==> src/rtl/jtsdram_pkg.sv <==
// Shared definitions for the SDRAM bank write-only exerciser: FSM encoding,
// default geometry/timeout constants and the pattern LFSR step function.
package jtsdram_pkg;

    // Default word-address width of one SDRAM bank
    localparam int JTSDRAM_AW   = 22;
    // Default number of cycles to wait for rdy before declaring a timeout
    localparam int JTSDRAM_TOUT = 255;
    // Non-zero reset value of the pacing LFSR
    localparam logic [15:0] JTSDRAM_LFSR_SEED = 16'hACE1;

    typedef enum logic [2:0] {
        IDLE     = 3'd0,
        REQ      = 3'd1,
        WAIT_RDY = 3'd2,
        GAP      = 3'd3,
        DONE     = 3'd4
    } wo_state_e;

    // Fibonacci LFSR, taps 16/14/13/11 (maximal length)
    function automatic logic [15:0] lfsr_step(input logic [15:0] cur);
        logic fb;
        fb = cur[15] ^ cur[13] ^ cur[12] ^ cur[10];
        return {cur[14:0], fb};
    endfunction

endpackage

==> src/rtl/jtsdram_rnd.sv <==
// Free-running 16-bit pseudo-random source used to size idle gaps between
// writes. Advances on every cycle where adv is high.
module jtsdram_rnd
    import jtsdram_pkg::*;
(
    input  logic        clk,
    input  logic        rst,
    input  logic        adv,
    output logic [15:0] lfsr
);

    logic [15:0] lfsr_q;
    logic [15:0] lfsr_d;

    // Next LFSR value: step when advancing, hold otherwise
    always_comb begin
        lfsr_d = lfsr_q;
        if (adv) begin
            lfsr_d = lfsr_step(lfsr_q);
        end
    end

    // LFSR register, reset to a non-zero seed so it never locks up
    always_ff @(posedge clk) begin
        if (rst) begin
            lfsr_q <= JTSDRAM_LFSR_SEED;
        end else begin
            lfsr_q <= lfsr_d;
        end
    end

    assign lfsr = lfsr_q;

endmodule

==> src/rtl/jtsdram_bank_wo.sv <==
// Full-bank write pass generator for SDRAM testing. Writes seed^addr to every
// word of the bank, paced either by LVBL (active video) or by random gaps.
// Optional feature: define JTSDRAM_WR_TIMEOUT_EN to give up on a write whose
// rdy does not arrive within TOUT cycles, flagging it on tout_err.
module jtsdram_bank_wo
    import jtsdram_pkg::*;
#(
    parameter int AW   = JTSDRAM_AW,
    parameter int TOUT = JTSDRAM_TOUT
) (
    input  logic          clk,
    input  logic          rst,
    input  logic          LVBL,
    input  logic          start,
    input  logic          slow,
    input  logic [15:0]   seed,
    output logic [AW-1:0] addr,
    output logic          wr,
    output logic [15:0]   din,
    output logic [1:0]    din_m,
    input  logic          ack,
    input  logic          rdy,
    output logic          busy,
    output logic          done,
    output logic          tout_err
);

    wo_state_e     state_q, state_d;
    logic [AW-1:0] addr_q, addr_d;
    logic          busy_q, busy_d;
    logic          done_q, done_d;
    logic [3:0]    gap_cnt_q, gap_cnt_d;
    logic          wr_cplt;
    logic          start_ok;
    logic          tout_hit;
    logic [15:0]   lfsr;
    logic [15:0]   addr16;
    logic [11:0]   unused_lfsr;

    jtsdram_rnd u_rnd (
        .clk  (clk),
        .rst  (rst),
        .adv  (1'b1),
        .lfsr (lfsr)
    );

    assign unused_lfsr = lfsr[15:4];

    // A new pass may only begin when no write is outstanding
    assign start_ok = start && ((state_q == IDLE) || (state_q == DONE));

    // Zero-extend or truncate the address to 16 bits for the data pattern
    generate
        if (AW >= 16) begin : g_addr_trunc
            assign addr16 = addr_q[15:0];
        end else begin : g_addr_ext
            assign addr16 = {{(16 - AW){1'b0}}, addr_q};
        end
    endgenerate

`ifdef JTSDRAM_WR_TIMEOUT_EN
    localparam int TW = (TOUT < 2) ? 1 : $clog2(TOUT + 1);

    logic [TW-1:0] tout_cnt_q, tout_cnt_d;
    logic          tout_err_q, tout_err_d;

    // The TOUT-th consecutive WAIT_RDY cycle without rdy ends the wait
    assign tout_hit = (state_q == WAIT_RDY) && (tout_cnt_q == TW'(TOUT - 1));

    // Timeout counter runs only while waiting; error is sticky until a new pass
    always_comb begin
        tout_cnt_d = '0;
        tout_err_d = tout_err_q;
        if ((state_q == WAIT_RDY) && !rdy && !tout_hit) begin
            tout_cnt_d = tout_cnt_q + 1'b1;
        end
        if (start_ok) begin
            tout_err_d = 1'b0;
        end
        if (tout_hit && !rdy) begin
            tout_err_d = 1'b1;
        end
    end

    // Timeout state registers
    always_ff @(posedge clk) begin
        if (rst) begin
            tout_cnt_q <= '0;
            tout_err_q <= 1'b0;
        end else begin
            tout_cnt_q <= tout_cnt_d;
            tout_err_q <= tout_err_d;
        end
    end

    assign tout_err = tout_err_q;
`else
    logic [31:0] unused_tout;

    assign unused_tout = TOUT;
    assign tout_hit    = 1'b0;
    assign tout_err    = 1'b0;
`endif

    // Next-state logic; a completed write either finishes the pass or moves
    // to the next word, going straight to REQ only when pacing allows
    always_comb begin
        state_d   = state_q;
        addr_d    = addr_q;
        busy_d    = busy_q;
        done_d    = done_q;
        gap_cnt_d = gap_cnt_q;
        wr_cplt   = 1'b0;

        case (state_q)
            IDLE, DONE: begin
                if (start) begin
                    state_d = REQ;
                    addr_d  = '0;
                    done_d  = 1'b0;
                    busy_d  = 1'b1;
                end
            end
            REQ: begin
                // ack and rdy together mean the write already finished
                if (ack && rdy) begin
                    wr_cplt = 1'b1;
                end else if (ack) begin
                    state_d = WAIT_RDY;
                end
            end
            WAIT_RDY: begin
                if (rdy || tout_hit) begin
                    wr_cplt = 1'b1;
                end
            end
            GAP: begin
                if (slow) begin
                    if (gap_cnt_q == 4'd0) begin
                        state_d = REQ;
                    end else begin
                        gap_cnt_d = gap_cnt_q - 4'd1;
                    end
                end else if (LVBL) begin
                    state_d = REQ;
                end
            end
            default: begin
                state_d = IDLE;
            end
        endcase

        if (wr_cplt) begin
            if (addr_q == '1) begin
                state_d = DONE;
                done_d  = 1'b1;
                busy_d  = 1'b0;
            end else begin
                addr_d = addr_q + 1'b1;
                if (!slow && LVBL) begin
                    state_d = REQ;
                end else begin
                    state_d   = GAP;
                    gap_cnt_d = lfsr[3:0];
                end
            end
        end
    end

    // Main state registers
    always_ff @(posedge clk) begin
        if (rst) begin
            state_q   <= IDLE;
            addr_q    <= '0;
            busy_q    <= 1'b0;
            done_q    <= 1'b0;
            gap_cnt_q <= 4'd0;
        end else begin
            state_q   <= state_d;
            addr_q    <= addr_d;
            busy_q    <= busy_d;
            done_q    <= done_d;
            gap_cnt_q <= gap_cnt_d;
        end
    end

    assign addr  = addr_q;
    assign wr    = (state_q == REQ);
    assign din   = seed ^ addr16;
    assign din_m = 2'b00;
    assign busy  = busy_q;
    assign done  = done_q;

endmodule

==> config.mk <==
export PLATFORM = ihp-sg13g2
export DESIGN_NAME = jtsdram_bank_wo
export DESIGN_NICKNAME = d
export VERILOG_FILES = /design/src/rtl/jtsdram_pkg.sv /design/src/rtl/jtsdram_rnd.sv /design/src/rtl/jtsdram_bank_wo.sv
export SDC_FILE = /design/constraint.sdc
export NUM_CORES = 1
export LEC_CHECK = 0
export ABC_AREA = 0
export BUFFER_PORTS_ARGS = -buffer_cell sg13g2_buf_2
export CORE_MARGIN = 30
export CORE_UTILIZATION = 31
export CTS_CLUSTER_DIAMETER = 100
export DETAILED_ROUTE_END_ITERATION = 8
export GPL_TIMING_DRIVEN = 0
export MAX_ROUTING_LAYER = Metal4
export PLACE_DENSITY = 0.54
export SYNTH_ARGS = -nofsm -noshare
export SYNTH_HDL_FRONTEND = slang
export SYNTH_SLANG_ARGS = --single-unit
==> constraint.sdc <==
create_clock -name clk -period 2.38 [get_ports clk]
set_input_delay 0.119 -clock clk [delete_from_list [all_inputs] [get_ports clk]]
set_output_delay 0.119 -clock clk [all_outputs]
set_load 0.05 [all_outputs]
==> metrics.yaml, run 1 <==
status: "finished, final reports clean"
max_freq_mhz: 577.7
netlist_instances: 262
rr_worst_depth: 5
timing.final.ws_setup_ps: 649.1
endpoint_kind: "flip-flop"
critPathRequiredTime_ps: 2480
finalSetupTns_ps: 0
dp_cells: 379
synth_top_area_share_pct: 52.07
drv_fanout: 0
hold_depth: 2
die-width_um: 179.4
grt_max_degree: 9
worst_pin_slew_ps: 443.7
synth_top_area_cell: "dfrbpq_1"
slew_headroom_pct: 82.31
fp.dieH_um: 179.4
cts_root_buffer: "buf_4"
post_layout_nonfiller_instances: 389
drc: 0
fin_crit_ps: 1731
globalplace.congestion: 0.6807
p_leak_nw: 549.7
hold_slack_ps: 122.7
syn_to_final_growth_pct: 24.83
routed_via_density: 5.383
crit_path_start_kind: "flip-flop"
slowest_stage: "nand4_1"
port_buffers: 62
hold_viol_final: 0
avgSynthCellArea_um2: 16.88
yosys-top-cells-count: "dfrbpq_1 (47), a21oi_1 (22), nor3_1 (20)"
hold_class: "in2reg"
cts_setup_buffers: 0
ctsLongestPathBuffers: 2
ys_ff_latch: 47
maxSlewViolCount: 0
initial_core_util_pct: 31.70
cts_resized: 0
drt-pass1-iter-count: 4
htreeDepth: 3
cap_violations: 0
setup-violations-final: 0
nFillCells: 874
worstPathArrival_ps: 1830
routedWlPerCell_um: 24.81
grt_pass1_vias: 2259
grtUsageTotal_pct: 5.915
syn_area_um2: 4422
synth_top_flop_cell: "dfrbpq_1"
clock_sinks: 47
hpwlAfterDp_um: 7825
ys_warn_count: 1
fin_worst_skew_ps: 6.410
grt_pass1_wl_um: 14810
drt_iter0_drc: 87
p_clk_share_pct: 18.3
antenna_found_initial: 0
taps: 0
placed_cell_area_um2: 5383
final_cell_area_um2: 5519
core_area_um2: 13950
place_ws_ps: 702.5
swShare_pct: 22.65
grt_overflow_total: 0
slowest_delay_ps: 420
multi_input_area_um2: 1954
ant_nets: 0
critPathKind: "reg2reg"
pwr-share-seq_pct: 64.6
dieArea_um2: 32200
finalCritPeriodShare_pct: 72.73
rsz0062_at_grt: "no"
antenna_cells: 0
io_pins: 67
p_int_mw: 1.354
cts_made_buffers: 9
register_area_um2: 2302
postRouteWirelength_um: 9652
yosysMostFrequentCell: "dfrbpq_1"
drive_above_1_share_pct: 20.05
clkTransAtPathRegs_ps: 50
cts_tree: "built"
p_switching_mw: 0.3965
combinationalPowerShare_pct: 17.1
clk_latency_ps: 240
cp_max_fo: 7
synth_area_leaders: "dfrbpq_1 (52%), xor2_1 (5.9%), a21oi_1 (4.5%), nor3_1 (4.1%), nand2_1 (2.8%)"
yosysSeqAreaShare_pct: 52.07
rows: 31
path_cells: "nand4_1 > nor4_2 > nand3_1 > and4_1 > a221oi_1"
synth_cell_types: 31
hold_buffers: 0
finalNetCount: 413
p_per_area_nw_per_um2: 317.2
vias: 2094
ir_drop_v: 0.002381
[critical path, delay by kind of cell (launching register included)]
| kind | cells | cell delay, ps |
|---|---|---|
| AO/OA/AOI/OAI | 1 | 140 |
| flip-flops | 1 | 280 |
| AND/OR/NAND/NOR | 4 | 1180 |
[area by class of cell]
class | instances | area share [%]
clock buffer | 9 | 2.367
clock inverter | 1 | 0.09862
buffer | 11 | 1.545
inverter | 12 | 1.183
sequential | 47 | 41.72
timing repair buffer | 69 | 11.11
tie | 50 | 6.575
multi-input combinational | 190 | 35.40
[power groups by stage]
stage | logic [mW] | registers, mW | clock network [mW]
floorplan | 0.199 | 1.15 | 0
global placement | 0.290 | 1.14 | 0
detailed placement | 0.300 | 1.15 | 0
CTS | 0.301 | 1.13 | 0.333
global route | 0.330 | 1.13 | 0.372
finish | 0.299 | 1.13 | 0.320
[stage by stage]
step | power, mW | util [%]
2_1_floorplan | 1.352 | -
3_3_place_gp | 1.435 | 38.23
3_5_place_dp | 1.445 | 38.59
4_1_cts | 1.765 | 39.57
5_1_grt | 1.835 | 39.57
6_report | 1.751 | 39.57
[worst paths after layout]
kind                        from              to  slack [ps]
setup / recovery         addr[8]        addr[13]         650
hold / removal               rst   u_rnd.lfsr[4]         120
setup reg to reg         addr[8]        addr[13]         650
hold reg to reg   u_rnd.lfsr[11]  u_rnd.lfsr[12]         260
[layer usage]
metal   part of all wire, %  wire, um  track usage (%)
Metal5                    0         0                -
Metal2                   52      5036            10.48
Metal4                  1.1       106                0
Metal3                   47      4509            6.970
[sequential cells by signal, indices dropped and copies added (netlist names)]
| name | flops |
|---|---|
| addr | 22 |
| u_rnd.lfsr | 16 |
| gap_cnt_q | 4 |
| state_q | 3 |
| busy | 1 |
| done | 1 |
[cell families after synthesis]
logic type / Yosys count / synth area share [%]
and+or+nand+nor: 121 / 26.10
AOI/OAI and AO/OA: 48 / 11.04
DFF: 47 / 52.07
buffers and inverters: 23 / 3.406
xor gates and xnor gates: 19 / 6.237
muxes: 2 / 0.8207
other: 2 / 0.3283
[cell usage in the layout (no fill, tap or decap), drive strengths merged]
| master | count |
|---|---|
| buf | 89 |
| a21oi | 23 |
| nand2 | 17 |
| a22oi | 3 |
| tielo | 3 |
| nand4 | 6 |
| o21ai | 13 |
| and3 | 7 |
| mux2 | 2 |
| and2 | 8 |
| or4 | 1 |
| nor3 | 20 |
| nand3 | 9 |
| xnor2 | 1 |
| dfrbpq | 47 |
| or2 | 9 |
| nand2b | 7 |
| tiehi | 47 |
| and4 | 4 |
| a21o | 4 |
| inv | 13 |
| xor2 | 18 |
| nor2b | 12 |
| nor2 | 12 |
| nand3b | 2 |
| nor4 | 7 |
| a221oi | 5 |
(Power assumes the default switching activity.)
==> run 2: changes to the inputs <==
clock period = 1.7 ns   (was 2.38 ns; I/O delays follow)
==> metrics.yaml, run 2 (synthesized netlist as in run 1, its figures left out) <==
drc: 0  # unchanged
ant_nets: 0  # unchanged
crit_path_start_kind: "flip-flop"
cp_max_fo: 8  # +1
routedWlPerCell_um: 24.89  # +0.31%
rsz0062_at_grt: "no"
fp.dieH_um: 179.4  # unchanged
p_per_area_nw_per_um2: 442.5  # +40%
final_cell_mix: "buf_2 (65), dfrbpq_1 (47), tiehi (47), a21oi_1 (21), nor3_1 (20)"
taps: 0  # unchanged
cap_violations: 0  # unchanged
maxSlewViolCount: 0  # unchanged
htreeDepth: 3  # unchanged
clk_latency_ps: 240  # about the same
endpoint_kind: "flip-flop"
max_freq_mhz: 634.5  # +9.8%
p_leak_nw: 548.2  # -0.28%
hpwlAfterDp_um: 7825  # unchanged
fin_util_pct: 39.71  # +0.14 points
post_layout_nonfiller_instances: 390  # +0.26%
drv_fanout: 0  # unchanged
hold_viol_final: 0  # unchanged
place_ws_ps: 22.49  # -680.0 ps
antenna_cells: 0  # unchanged
ir_drop_v: 0.003333  # +40%
clkTransAtPathRegs_ps: 50  # about the same
globalplace.congestion: 0.6807  # unchanged
grt_util_metal3_pct: 6.970  # unchanged
clock_sinks: 47  # unchanged
hold_class: "in2reg"
finalSetupTns_ps: 0  # unchanged
grtUsageTotal_pct: 5.958  # +0.043 points
fin_crit_ps: 1576  # -154.9 ps
drt-pass1-iter-count: 4  # unchanged
finalPower_mw: 2.451  # +40%
largest_reg_flops: 22  # unchanged
placed_cell_area_um2: 5383  # unchanged
layout_commonest_cell: "buf_2"
grt_overflow_total: 0  # unchanged
core_area_um2: 13950  # unchanged
antenna_found_initial: 0  # unchanged
dieArea_um2: 32200  # unchanged
grt_util_metal4_pct: 0  # unchanged
hold_slack_ps: 88.70  # -34.00 ps
dr_wl_metal3_um: 4523  # +0.31%
metal2_length_um: 5063  # +0.54%
status: "finished, final reports clean"
grt_use_metal2_pct: 10.62  # +0.14 points
die-width_um: 179.4  # unchanged
cts_tree: "built"
timing.final.ws_setup_ps: 123.9  # -525.1 ps
port_buffers: 62  # unchanged
fin_worst_skew_ps: 6.177  # -0.2327 ps
initial_core_util_pct: 31.70  # unchanged
critPathKind: "reg2reg"
ctsLongestPathBuffers: 2  # unchanged
postRouteWirelength_um: 9707  # +0.57%
cts_made_buffers: 9  # unchanged
critPathRequiredTime_ps: 1800  # -680 ps
io_pins: 67  # unchanged
grt_pass1_vias: 2265  # +0.27%
route.metal4.wl_um: 120  # +13%
grt_max_degree: 9  # unchanged
drive_above_1_share_pct: 20.51  # +0.46 points
worst_pin_slew_ps: 444.4  # +0.7806 ps
worstPathArrival_ps: 1670  # -160 ps
top_usage_layer: "Metal2"
dp_cells: 379  # unchanged
vias: 2096  # +0.096%
setup-violations-final: 0  # unchanged
finalCritPeriodShare_pct: 92.71  # +20 points
finalNetCount: 414  # +0.24%
routed_via_density: 5.374  # -0.16%
rows: 31  # unchanged
final_cell_area_um2: 5539  # +0.36%
cts_root_buffer: "buf_4"
slew_headroom_pct: 82.28  # about the same
grt_pass1_wl_um: 14900  # +0.63%
syn_to_final_growth_pct: 25.28
drt_iter0_drc: 97  # +11%
-- run 2: changes by cell type in the layout (fill, tap and decap cells not counted) --
| cell | before | now |
|---|---|---|
| buf_4 | 9 | 10 |
| a21oi_2 | 1 | 2 |
| a21oi_1 | 22 | 21 |
-- run 2: worst paths after layout --
kind / startpoint / to / depth (start not counted) / slack (ps)
worst min register to register: u_rnd.lfsr[11] / u_rnd.lfsr[12] / 1 / 260
worst max-delay path: state_q[1] / addr[9] / 8 / 120
worst min-delay path: rst / u_rnd.lfsr[4] / 2 / 90
worst max register to register: state_q[1] / addr[9] / 8 / 120
-- run 2: per-layer routing --
| metal | vias to the layer above | part of all wire (%) |
|---|---|---|
| Metal1 | 1160 | - |
| Metal2 | 909 | 52 |
| Metal4 | 0 | 1.2 |
| Metal5 | - | 0 |
| Metal3 | 27 | 47 |
-- run 2: layout make-up --
class / count / area [um^2]
timing repair buffer: 70 / 627.8
multi-input combinational: 190 / 1960
fill: 877 / 8410
buffer: 11 / 85.28
tie: 50 / 362.9
sequential: 47 / 2302
clock buffer: 9 / 130.6
inverter: 12 / 65.32
clock inverter: 1 / 5.443
-- run 2: where the power goes --
part	switching (mW)	internal (mW)	total, mW
sequential	0.0292	1.55	1.58
combinational	0.276	0.145	0.421
clock	0.249	0.197	0.446
-- run 2: worst max-delay path, cell delays in order, from the launching register on --
cell and delay [ps]:
dfrbpq_1 170, buf_2 80, buf_1 130, nand3b_1 170
a21oi_2 180, buf_1 140, buf_1 180, nand4_1 210
a221oi_1 180
-- run 2: what timing repair did --
item	4_1_cts	5_1_grt
resized for setup	0	1
pin swaps	1	0
setup endpoints to repair	1	3
cloned	0	0
hold buffers	0	0
setup buffers	1	0
==> run 3: changes to the inputs <==
BUFFER_PORTS_ARGS = -buffer_cell sg13g2_buf_1   (was -buffer_cell sg13g2_buf_2)
CORE_MARGIN = 22   (was 30)
==> metrics.yaml, run 3 (synthesized netlist as in run 1, its figures left out) <==
status: "finished, final reports clean"
slowest_delay_ps: 190  # -20 ps
worstReg2RegStart: "state_q[1]"
dieArea_um2: 26710  # -17%
drv_fanout: 0  # unchanged
final_cell_area_um2: 5450  # -1.6%
register_area_um2: 2302  # unchanged
layout_commonest_cell: "buf_1"
vias: 2114  # +0.86%
drt_iter0_drc: 118  # +22%
fp.dieH_um: 163.4  # -8.9%
routed_via_density: 5.393  # +0.34%
clkTransAtPathRegs_ps: 50  # about the same
fin_crit_ps: 1540  # -36.25 ps
cp_max_fo: 8  # unchanged
grtUsageTotal_pct: 6.729  # +0.77 points
syn_to_final_growth_pct: 23.27
routedWlPerCell_um: 23.48  # -5.7%
cts_made_buffers: 9  # unchanged
nFillCells: 939  # +7.1%
pwr-share-seq_pct: 65.1  # +0.5 points
drt-pass1-iter-count: 4  # unchanged
hpwlAfterDp_um: 7401  # -5.4%
initial_core_util_pct: 31.70  # unchanged
fin_worst_skew_ps: 5.117  # -1.060 ps
endpoint_kind: "flip-flop"
ant_nets: 0  # unchanged
drive_above_1_share_pct: 5.102  # -15 points
p_per_area_nw_per_um2: 446.8  # +0.96%
p_int_mw: 1.883  # -0.70%
grt_overflow_total: 0  # unchanged
placed_cell_area_um2: 5271  # -2.1%
clk_latency_ps: 230  # about the same
cts_tree: "built"
whs_endpoint: "u_rnd.lfsr[4]"
rows: 31  # unchanged
worst_pin_slew_ps: 404.5  # -39.95 ps
setup-violations-final: 0  # unchanged
rrSetupSlack_ps: 160  # +40 ps
postRouteWirelength_um: 9204  # -5.2%
cp_top_family: "buffers and inverters"
r2r_end: "addr[9]"
hold_viol_final: 0  # unchanged
multi_input_area_um2: 1960  # unchanged
path_cells: "buf_2 > buf_1 > nand3b_1 > a21oi_2 > buf_1 > buf_2 > nand4_1 > a221oi_1"
core_area_um2: 13950  # unchanged
final_cell_mix: "buf_1 (77), dfrbpq_1 (47), tiehi (47), a21oi_1 (21), nor3_1 (20)"
p_switching_mw: 0.5517  # -0.53%
slowest_stage: "a21oi_2"
antenna_found_initial: 0  # unchanged
swShare_pct: 22.66  # +0.030 points
ir_drop_v: 0.003057  # -8.3%
hold_buffers: 0  # unchanged
finalSetupTns_ps: 0  # unchanged
slew_headroom_pct: 83.87  # +1.6 points
critPathRequiredTime_ps: 1790  # about the same
ctsLongestPathBuffers: 2  # unchanged
hold_slack_ps: 86.36  # -2.345 ps
cap_violations: 0  # unchanged
worstPathArrival_ps: 1630  # -40 ps
crit_path_start_kind: "flip-flop"
p_clk_share_pct: 18.2  # about the same
maxSlewViolCount: 0  # unchanged
combinationalPowerShare_pct: 16.7  # -0.5 points
worst-path-buf-inv: 4  # unchanged
hold_class: "in2reg"
min-delay-start: "rst"
clock_sinks: 47  # unchanged
p_leak_nw: 537.5  # -1.9%
max_freq_mhz: 649.4  # +2.4%
drc: 0  # unchanged
htreeDepth: 3  # unchanged
largest_reg_flops: 22  # unchanged
grt_pass1_wl_um: 14520  # -2.6%
rr_worst_depth: 8  # unchanged
taps: 0  # unchanged
grt_max_degree: 9  # unchanged
finalNetCount: 416  # +0.48%
grt_pass1_vias: 2218  # -2.1%
cts_root_buffer: "buf_4"
globalplace.congestion: 0.6499  # -4.5%
finalCritPeriodShare_pct: 90.58  # -2.1 points
hold_depth: 2  # unchanged
critPathKind: "reg2reg"
rsz0062_at_grt: "no"
antenna_cells: 0  # unchanged
die-width_um: 163.4  # -8.9%
io_pins: 67  # unchanged
port_buffers: 62  # unchanged
run 3: cell count changes in the layout (fill, tap and decap cells not counted), sizes merged:
cell | before | now
buf | 90 | 92
run 3: what timing repair did:
action / in CTS / in global routing
setup buffers: 2 / 1
pin swaps: 1 / 1
endpoints found under the setup margin: 2 / 2
resized for setup: 1 / 1
run 3: layout make-up:
class | count | share of cell area, %
flip-flops and latches | 47 | 42.24
multi-input cells | 190 | 35.95
repair buffers | 72 | 9.887
tie cells | 50 | 6.658
clock buffers | 9 | 2.397
plain buffers | 11 | 1.565
inverters | 12 | 1.198
clock inverters | 1 | 0.09987
run 3: per-stage QoR:
stage	worst slack, ps	std cells	power, mW	utilization, %
5_1_grt	25.65	392	2.544	39.07
4_1_cts	82.66	391	2.457	38.96
2_1_floorplan	179.5	310	1.892	-
6_report	160.2	392	2.435	39.07
3_5_place_dp	-3.005	379	2.008	37.79
3_3_place_gp	20.22	372	1.992	37.42
run 3: power groups by stage:
| stage | combinational [mW] | sequential [mW] | clock [mW] |
|---|---|---|---|
| global placement | 0.387 | 1.60 | 0 |
| CTS | 0.406 | 1.58 | 0.466 |
| detailed placement | 0.402 | 1.61 | 0 |
| finish | 0.406 | 1.59 | 0.443 |
| floorplan | 0.279 | 1.61 | 0 |
| global route | 0.449 | 1.59 | 0.508 |
run 3: routing by layer:
layer	track usage (%)	wire, um	vias up
Metal2	12.08	4960	922
Metal3	7.716	4130	27
Metal1	-	-	1165
Metal5	-	0	-
Metal4	0.08631	112	0
run 3: worst max path at each step:
stage / from / to / slack (ps) / cells after the start
6_report: state_q[1] / addr[9] / 160 / 8
3_3_place_gp: addr[8] / addr[13] / 20 / 5
4_1_cts: state_q[1] / addr[9] / 80 / 8
5_1_grt: addr[0] / gap_cnt_q[2] / 30 / 6
2_1_floorplan: addr[7] / gap_cnt_q[2] / 180 / 6
3_5_place_dp: addr[8] / addr[13] / -3 / 5
